[src/rtl/param_rx_frame_writer.sv]
// rtl/param_rx_frame_writer.sv - parameter frame receiver: hunts SOF, checks CRC-16, packs payload into RX RAM s2.
// Optional CRC checking is built when PARAM_RX_CRC_CHECK_EN is defined.
module param_rx_frame_writer #(
  parameter int unsigned ADDR_W         = 11,
  parameter int unsigned MAX_LEN        = 8192,
  parameter int unsigned TIMEOUT_CYCLES = 100000,
  parameter logic [7:0]  SOF_BYTE       = 8'hA5
) (
  input  logic              clk_ext_ram_clk,
  input  logic              reset_ext_ram_reset,
  input  logic [7:0]        rx_data,
  input  logic              rx_valid,
  output logic              rx_ready,
  output logic [ADDR_W-1:0] ram_address,
  output logic              ram_chipselect,
  output logic              ram_clken,
  output logic              ram_write,
  output logic [31:0]       ram_writedata,
  output logic [3:0]        ram_byteenable,
  output logic              frame_irq,
  input  logic              frame_ack,
  output logic [15:0]       frame_length,
  output logic [7:0]        frame_page,
  output logic              crc_err,
  output logic              len_err,
  output logic              timeout_err
);

  typedef enum logic [2:0] {
    S_HUNT, S_PAGE, S_LEN_HI, S_LEN_LO, S_PAYLOAD, S_CRC_HI, S_CRC_LO, S_DONE
  } state_t;

  localparam int unsigned TO_LIM = (TIMEOUT_CYCLES > 1) ? TIMEOUT_CYCLES - 1 : 1;

  state_t              state_q, state_d;
  logic                rx_ready_q, rx_ready_d;
  logic                clken_q, clken_d;
  logic [ADDR_W-1:0]   addr_q, addr_d;
  logic                wr_q, wr_d;
  logic [31:0]         wdata_q, wdata_d;
  logic [3:0]          wbe_q, wbe_d;
  logic                irq_q, irq_d;
  logic [15:0]         flen_q, flen_d;
  logic [7:0]          fpage_q, fpage_d;
  logic                len_err_q, len_err_d;
  logic                to_err_q, to_err_d;
  logic [7:0]          page_q, page_d;
  logic [7:0]          len_hi_q, len_hi_d;
  logic [15:0]         len_q, len_d;
  logic [15:0]         cnt_q, cnt_d;
  logic [31:0]         word_q, word_d;
  logic [3:0]          be_q, be_d;
  logic [31:0]         gap_q, gap_d;

  logic                accept;
  logic                timed;
  logic                timeout_hit;
  logic [15:0]         len_asm;
  logic                len_bad;
  logic                last_byte;
  logic                crc_ok;
  logic [1:0]          lane;
  logic [31:0]         word_wr;
  logic [3:0]          be_wr;

  assign accept    = rx_valid && rx_ready_q;
  assign timed     = (state_q != S_HUNT) && (state_q != S_DONE);
  assign len_asm   = {len_hi_q, rx_data};
  assign len_bad   = (len_asm == 16'd0) || ({16'd0, len_asm} > MAX_LEN);
  assign last_byte = (cnt_q == len_q - 16'd1);
  assign lane      = cnt_q[1:0];

  // A timeout fires on the idle cycle that brings the gap count up to TO_LIM.
  always_comb begin
    timeout_hit = 1'b0;
    if (TIMEOUT_CYCLES != 0 && timed && !accept && (gap_q + 32'd1 >= TO_LIM))
      timeout_hit = 1'b1;
  end

  always_comb begin
    word_wr = word_q;
    word_wr[{lane, 3'b000} +: 8] = rx_data;
    be_wr = be_q | (4'b0001 << lane);
  end

`ifdef PARAM_RX_CRC_CHECK_EN
  logic [15:0] crc_q, crc_d;
  logic [7:0]  crc_hi_q, crc_hi_d;
  logic        crc_err_q, crc_err_d;

  function automatic logic [15:0] crc16_byte(input logic [15:0] c, input logic [7:0] d);
    logic [15:0] r;
    r = c ^ {d, 8'h00};
    for (int i = 0; i < 8; i++)
      r = r[15] ? ((r << 1) ^ 16'h1021) : (r << 1);
    return r;
  endfunction

  assign crc_ok  = ({crc_hi_q, rx_data} == crc_q);
  assign crc_err = crc_err_q;

  always_comb begin
    crc_d     = crc_q;
    crc_hi_d  = crc_hi_q;
    crc_err_d = 1'b0;
    if (accept) begin
      case (state_q)
        S_LEN_LO:  crc_d = 16'hFFFF;
        S_PAYLOAD: crc_d = crc16_byte(crc_q, rx_data);
        S_CRC_HI:  crc_hi_d = rx_data;
        S_CRC_LO:  crc_err_d = !crc_ok;
        default:   ;
      endcase
    end
  end

  always_ff @(posedge clk_ext_ram_clk or posedge reset_ext_ram_reset) begin
    if (reset_ext_ram_reset) begin
      crc_q     <= 16'd0;
      crc_hi_q  <= 8'd0;
      crc_err_q <= 1'b0;
    end else begin
      crc_q     <= crc_d;
      crc_hi_q  <= crc_hi_d;
      crc_err_q <= crc_err_d;
    end
  end
`else
  assign crc_ok  = 1'b1;
  assign crc_err = 1'b0;
`endif

  always_ff @(posedge clk_ext_ram_clk or posedge reset_ext_ram_reset) begin
    if (reset_ext_ram_reset) state_q <= S_HUNT;
    else                     state_q <= state_d;
  end

  always_comb begin
    state_d = state_q;
    case (state_q)
      S_HUNT:    if (accept && rx_data == SOF_BYTE) state_d = S_PAGE;
      S_PAGE:    if (accept) state_d = S_LEN_HI;
      S_LEN_HI:  if (accept) state_d = S_LEN_LO;
      S_LEN_LO:  if (accept) state_d = len_bad ? S_HUNT : S_PAYLOAD;
      S_PAYLOAD: if (accept && last_byte) state_d = S_CRC_HI;
      S_CRC_HI:  if (accept) state_d = S_CRC_LO;
      S_CRC_LO:  if (accept) state_d = crc_ok ? S_DONE : S_HUNT;
      S_DONE:    if (frame_ack) state_d = S_HUNT;
      default:   state_d = S_HUNT;
    endcase
    if (timeout_hit) state_d = S_HUNT;
  end

  always_comb begin
    rx_ready_d = (state_d != S_DONE);
    clken_d    = 1'b1;
    addr_d     = addr_q;
    wr_d       = 1'b0;
    wdata_d    = wdata_q;
    wbe_d      = wbe_q;
    irq_d      = irq_q;
    flen_d     = flen_q;
    fpage_d    = fpage_q;
    len_err_d  = 1'b0;
    to_err_d   = 1'b0;
    page_d     = page_q;
    len_hi_d   = len_hi_q;
    len_d      = len_q;
    cnt_d      = cnt_q;
    word_d     = word_q;
    be_d       = be_q;
    gap_d      = (accept || !timed) ? 32'd0 : gap_q + 32'd1;

    if (accept) begin
      case (state_q)
        S_PAGE:   page_d = rx_data;
        S_LEN_HI: len_hi_d = rx_data;
        S_LEN_LO: begin
          len_d     = len_asm;
          len_err_d = len_bad;
          cnt_d     = 16'd0;
          word_d    = 32'd0;
          be_d      = 4'd0;
        end
        S_PAYLOAD: begin
          cnt_d  = cnt_q + 16'd1;
          word_d = word_wr;
          be_d   = be_wr;
          if (lane == 2'd3 || last_byte) begin
            wr_d    = 1'b1;
            addr_d  = ADDR_W'(cnt_q >> 2);
            wdata_d = word_wr;
            wbe_d   = be_wr;
            word_d  = 32'd0;
            be_d    = 4'd0;
          end
        end
        S_CRC_LO: begin
          if (crc_ok) begin
            flen_d  = len_q;
            fpage_d = page_q;
            irq_d   = 1'b1;
          end
        end
        default: ;
      endcase
    end

    if (state_q == S_DONE && frame_ack) irq_d = 1'b0;

    // A partially filled word is flushed so the RAM holds every byte received.
    if (timeout_hit) begin
      to_err_d = 1'b1;
      gap_d    = 32'd0;
      if (be_q != 4'd0) begin
        wr_d    = 1'b1;
        addr_d  = ADDR_W'(cnt_q >> 2);
        wdata_d = word_q;
        wbe_d   = be_q;
      end
      word_d = 32'd0;
      be_d   = 4'd0;
    end
  end

  always_ff @(posedge clk_ext_ram_clk or posedge reset_ext_ram_reset) begin
    if (reset_ext_ram_reset) begin
      rx_ready_q <= 1'b0;
      clken_q    <= 1'b0;
      addr_q     <= '0;
      wr_q       <= 1'b0;
      wdata_q    <= 32'd0;
      wbe_q      <= 4'd0;
      irq_q      <= 1'b0;
      flen_q     <= 16'd0;
      fpage_q    <= 8'd0;
      len_err_q  <= 1'b0;
      to_err_q   <= 1'b0;
      page_q     <= 8'd0;
      len_hi_q   <= 8'd0;
      len_q      <= 16'd0;
      cnt_q      <= 16'd0;
      word_q     <= 32'd0;
      be_q       <= 4'd0;
      gap_q      <= 32'd0;
    end else begin
      rx_ready_q <= rx_ready_d;
      clken_q    <= clken_d;
      addr_q     <= addr_d;
      wr_q       <= wr_d;
      wdata_q    <= wdata_d;
      wbe_q      <= wbe_d;
      irq_q      <= irq_d;
      flen_q     <= flen_d;
      fpage_q    <= fpage_d;
      len_err_q  <= len_err_d;
      to_err_q   <= to_err_d;
      page_q     <= page_d;
      len_hi_q   <= len_hi_d;
      len_q      <= len_d;
      cnt_q      <= cnt_d;
      word_q     <= word_d;
      be_q       <= be_d;
      gap_q      <= gap_d;
    end
  end

  assign rx_ready       = rx_ready_q;
  assign ram_clken      = clken_q;
  assign ram_address    = addr_q;
  assign ram_write      = wr_q;
  assign ram_chipselect = wr_q;
  assign ram_writedata  = wdata_q;
  assign ram_byteenable = wbe_q;
  assign frame_irq      = irq_q;
  assign frame_length   = flen_q;
  assign frame_page     = fpage_q;
  assign len_err        = len_err_q;
  assign timeout_err    = to_err_q;

endmodule

[config.mk]
export PLATFORM = asap7
export DESIGN_NAME = param_rx_frame_writer
export DESIGN_NICKNAME = d
export VERILOG_FILES = /design/src/rtl/param_rx_frame_writer.sv
export SDC_FILE = /design/constraint.sdc
export NUM_CORES = 1
export LEC_CHECK = 0
export BUFFER_PORTS_ARGS = -buffer_cell BUFx2_ASAP7_75t_R
export CAP_MARGIN = 25
export CORE_ASPECT_RATIO = 0.75
export CORE_MARGIN = 1.2
export CORE_UTILIZATION = 29
export CORNER = TC
export DETAILED_ROUTE_END_ITERATION = 12
export GPL_TIMING_DRIVEN = 0
export SLEW_MARGIN = 20
export SYNTH_ARGS = -nofsm -noshare
export SYNTH_HDL_FRONTEND = slang
export SYNTH_SLANG_ARGS = --single-unit
[constraint.sdc]
# times in ps, capacitances in fF
create_clock -name clk_ext_ram_clk -period 607 [get_ports clk_ext_ram_clk]
set_input_delay 30.35 -clock clk_ext_ram_clk [delete_from_list [all_inputs] [get_ports clk_ext_ram_clk]]
set_output_delay 30.35 -clock clk_ext_ram_clk [all_outputs]
set_load 2 [all_outputs]
==> impl_metrics.py <==
metrics = {
    "status": {
        "outcome": "completed",
    },
    "detailed_routing": {
        "ant_nets": 0,
        "drc": 0,
        "drt_first_pass_iters": 4,
        "routed_wirelength_um": 3183,
        "wl_per_cell_um": 2.382,
        "viasPerCell": 7.050,
        "vias": 9419,
        "drt_iter0_drc": 235,
    },
    "layout": {
        "final_cell_mix": "182 x TIEHIx1, 181 x DFFASRHQNx1, 146 x BUFx2",
        "final_common_cell": "TIEHIx1",
        "fillCellCount": 2163,
        "diodes": 0,
        "area_growth_pct": 20.61,
        "stdcell_count": 1336,
        "nets": 1199,
        "drive_gt1_share_pct": 32.08,
    },
    "sta": {
        "relSlewSlack_pct": 63.78,
        "hold_viol": 0,
        "whs_ps": 2.692,
        "grt_setup_unrepaired": "false",
        "period_needed_ps": 509.3,
        "drv_slew": 0,
        "tightest_slew_ps": 115.9,
        "fin_crit_sh_pct": 83.90,
        "fin_setup_tns_ps": 0,
        "setup_violations": 0,
        "skew_ps": 12.32,
        "fmax_mhz": 1964,
    },
    "cts": {
        "htree_levels": 4,
        "path_clk_slew_ps": 13,
        "cts-root-buf": "BUFx8",
        "clockBufferDepth": 2,
        "cts_made_buffers": 17,
        "clock_sinks": 181,
        "cts-resized-gates": 0,
        "clk_latency_ps": 85,
        "cts_tree": "built",
        "postCtsSetupBuffers": 0,
    },
    "critical_path": {
        "end_kind": "flip-flop",
        "crit_type": "flip-flop to flip-flop",
        "cp.arrival_ps": 565,
        "cp-start-kind": "flip-flop",
        "cp_slowest_cell": "DFFASRHQNx1",
        "critPathMaxFanout": 10,
        "critical_path.max_stage_delay_ps": 53,
        "r2r-start": "len_q[1]",
        "r2r_cells": 11,
        "worstPathRequired_ps": 663,
        "worstPathCellList": "BUFx2, AND5x2, AND5x1, XNOR2x2, OR5x1, OR5x1, BUFx3, AOI21x1, BUFx3, AOI21x1, OAI22x1",
        "startpoint": "len_q[1]",
    },
    "yosys": {
        "syn_area_per_cell_um2": 0.1534,
        "synthDistinctLibCells": 39,
        "ys_ff_latch": 181,
        "yosys.area.top_type": "DFFASRHQNx1",
        "synth.cell_area_um2": 135.7,
        "ys_seq_area_share_pct": 50.55,
        "yosysWarningCount": 1,
        "synth_cells": 885,
        "synthTopCellsByArea": "DFFASRHQNx1 51%, NAND2x1 7.0%, OA21x2 4.7%",
        "synth_top_area_share_pct": 50.55,
    },
    "floorplan": {
        "fp.dieW_um": 27.38,
        "core_area_um2": 457.1,
        "die_h_um": 21.14,
        "die-area_um2": 578.7,
        "rows": 68,
        "io_pins": 91,
        "start_util_pct": 29.70,
    },
    "global_route": {
        "grt_max_degree": 42,
        "gr-usage-all-layers_pct": 6.620,
        "grt-ovfl-total": 0,
        "grt_pass1_vias": 8452,
        "grt_pass1_wl_um": 4856,
    },
    "power_and_ir_drop": {
        "ir_drop_mv": 2.376,
        "p_per_area_nw_per_um2": 6636,
        "p_total_mw": 1.086,
        "p_leak_nw": 125.9,
    },
    "placement": {
        "hpwlAfterDp_um": 2328,
        "dp_cells": 1291,
        "port_buffers": 85,
        "gp_congestion": 0.5615,
    },
    "min_path": {
        "hold_depth": 4,
        "hp-class": "input pin to flip-flop",
        "min-delay-start": "frame_ack",
    },
    "job": {
        "maxCapViolations": 0,
    },
}
==> where the power goes <==
part           total, mW  switching (mW)  internal, mW
logic              0.300           0.151         0.149
clock network      0.383           0.150         0.233
registers          0.403          0.0457         0.357
==> metal layers <==
metal  GRT usage, %  vias up  wire length, µm
M7                0        -                0
M6                0        0                0
M5            1.406        0               61
M4            1.880       62              296
M3            12.28      569             1466
M2            16.86     5378             1357
M1                -     3410                -
==> logic make-up after synthesis <==
logic type / Yosys count / synth area share [%]
DFF: 181 / 50.55
xor gates and xnor gates: 29 / 3.427
buffers and inverters: 182 / 8.024
other: 2 / 0.06445
AOI/OAI and AO/OA: 240 / 20.73
and+or+nand+nor: 251 / 17.20
==> critical path: cells and delay by family (launching register included) <==
kind | cells | cell delay [ps]
buffers and inverters | 3 | 100
AOI/OAI and AO/OA | 3 | 99
xor gates and xnor gates | 1 | 36
DFF | 1 | 53
and+or+nand+nor | 4 | 187
==> sequential cells by signal, summed over array words and instances (netlist names) <==
register / flops
be_q: 4
cnt_q: 16
frame_irq: 1
frame_length: 16
frame_page: 8
gap_q: 17
len_err: 1
len_hi_q: 8
len_q: 16
page_q: 8
ram_address: 11
ram_byteenable: 4
ram_chipselect: 1
ram_clken: 1
ram_writedata: 32
rx_ready: 1
state_q: 3
timeout_err: 1
word_q: 32
==> Yosys cell counts, drive strengths merged <==
| master | number |
|---|---|
| OA211 | 32 |
| AOI22 | 8 |
| AND4 | 14 |
| OA22 | 25 |
| BUF | 68 |
| TIEHI | 1 |
| NOR2 | 10 |
| OAI21 | 13 |
| AOI21 | 28 |
| AND5 | 3 |
| AO31 | 1 |
| OR4 | 17 |
| INV | 114 |
| OR5 | 5 |
| XOR2 | 7 |
| NAND3 | 3 |
| OAI22 | 30 |
| NAND2 | 109 |
| AO21 | 31 |
| OR2 | 10 |
| DFFASRHQN | 181 |
| AND3 | 42 |
| XNOR2 | 22 |
| AND2 | 16 |
| OA21 | 63 |
| OR3 | 21 |
| TIELO | 1 |
| AO32 | 9 |
| NOR3 | 1 |
==> layout make-up <==
cell class	instances	area (µm²)	area share, %
buffer	68	5.905	3.607
clock buffer	24	6.546	3.999
clock inverter	8	0.7290	0.4453
inverter	114	5.030	3.073
multi-input combinational	520	56.13	34.29
sequential	181	68.61	41.91
tap	136	3.966	2.423
tie	183	8.004	4.890
timing repair buffer	102	8.777	5.362
==> timing repair <==
item	CTS	global route
hold buffers	13	0
endpoints found under the setup margin	0	0
hold endpoints to repair	72	0
==> stage by stage <==
stage / util (%) / setup WS (ps) / area, µm²
floorplan: - / 82.29 / 143.6
global route: 35.82 / 86.49 / 163.7
detailed placement: 34.02 / 105.4 / 155.5
global placement: 33.65 / -95.84 / 153.8
CTS: 35.82 / 102.5 / 163.7
finish: 35.82 / 97.74 / 163.7
==> path summary, 6_finish.rpt <==
kind	slack (ps)	end
max in group asynchronous	460	frame_length[4]
setup reg to reg	98	ram_writedata[5]
setup / recovery	98	ram_writedata[5]
hold reg to reg	50	ram_writedata[19]
min in group asynchronous	9	word_q[9]
hold / removal	3	frame_irq
Note: power is estimated with default switching activity, not from simulation.
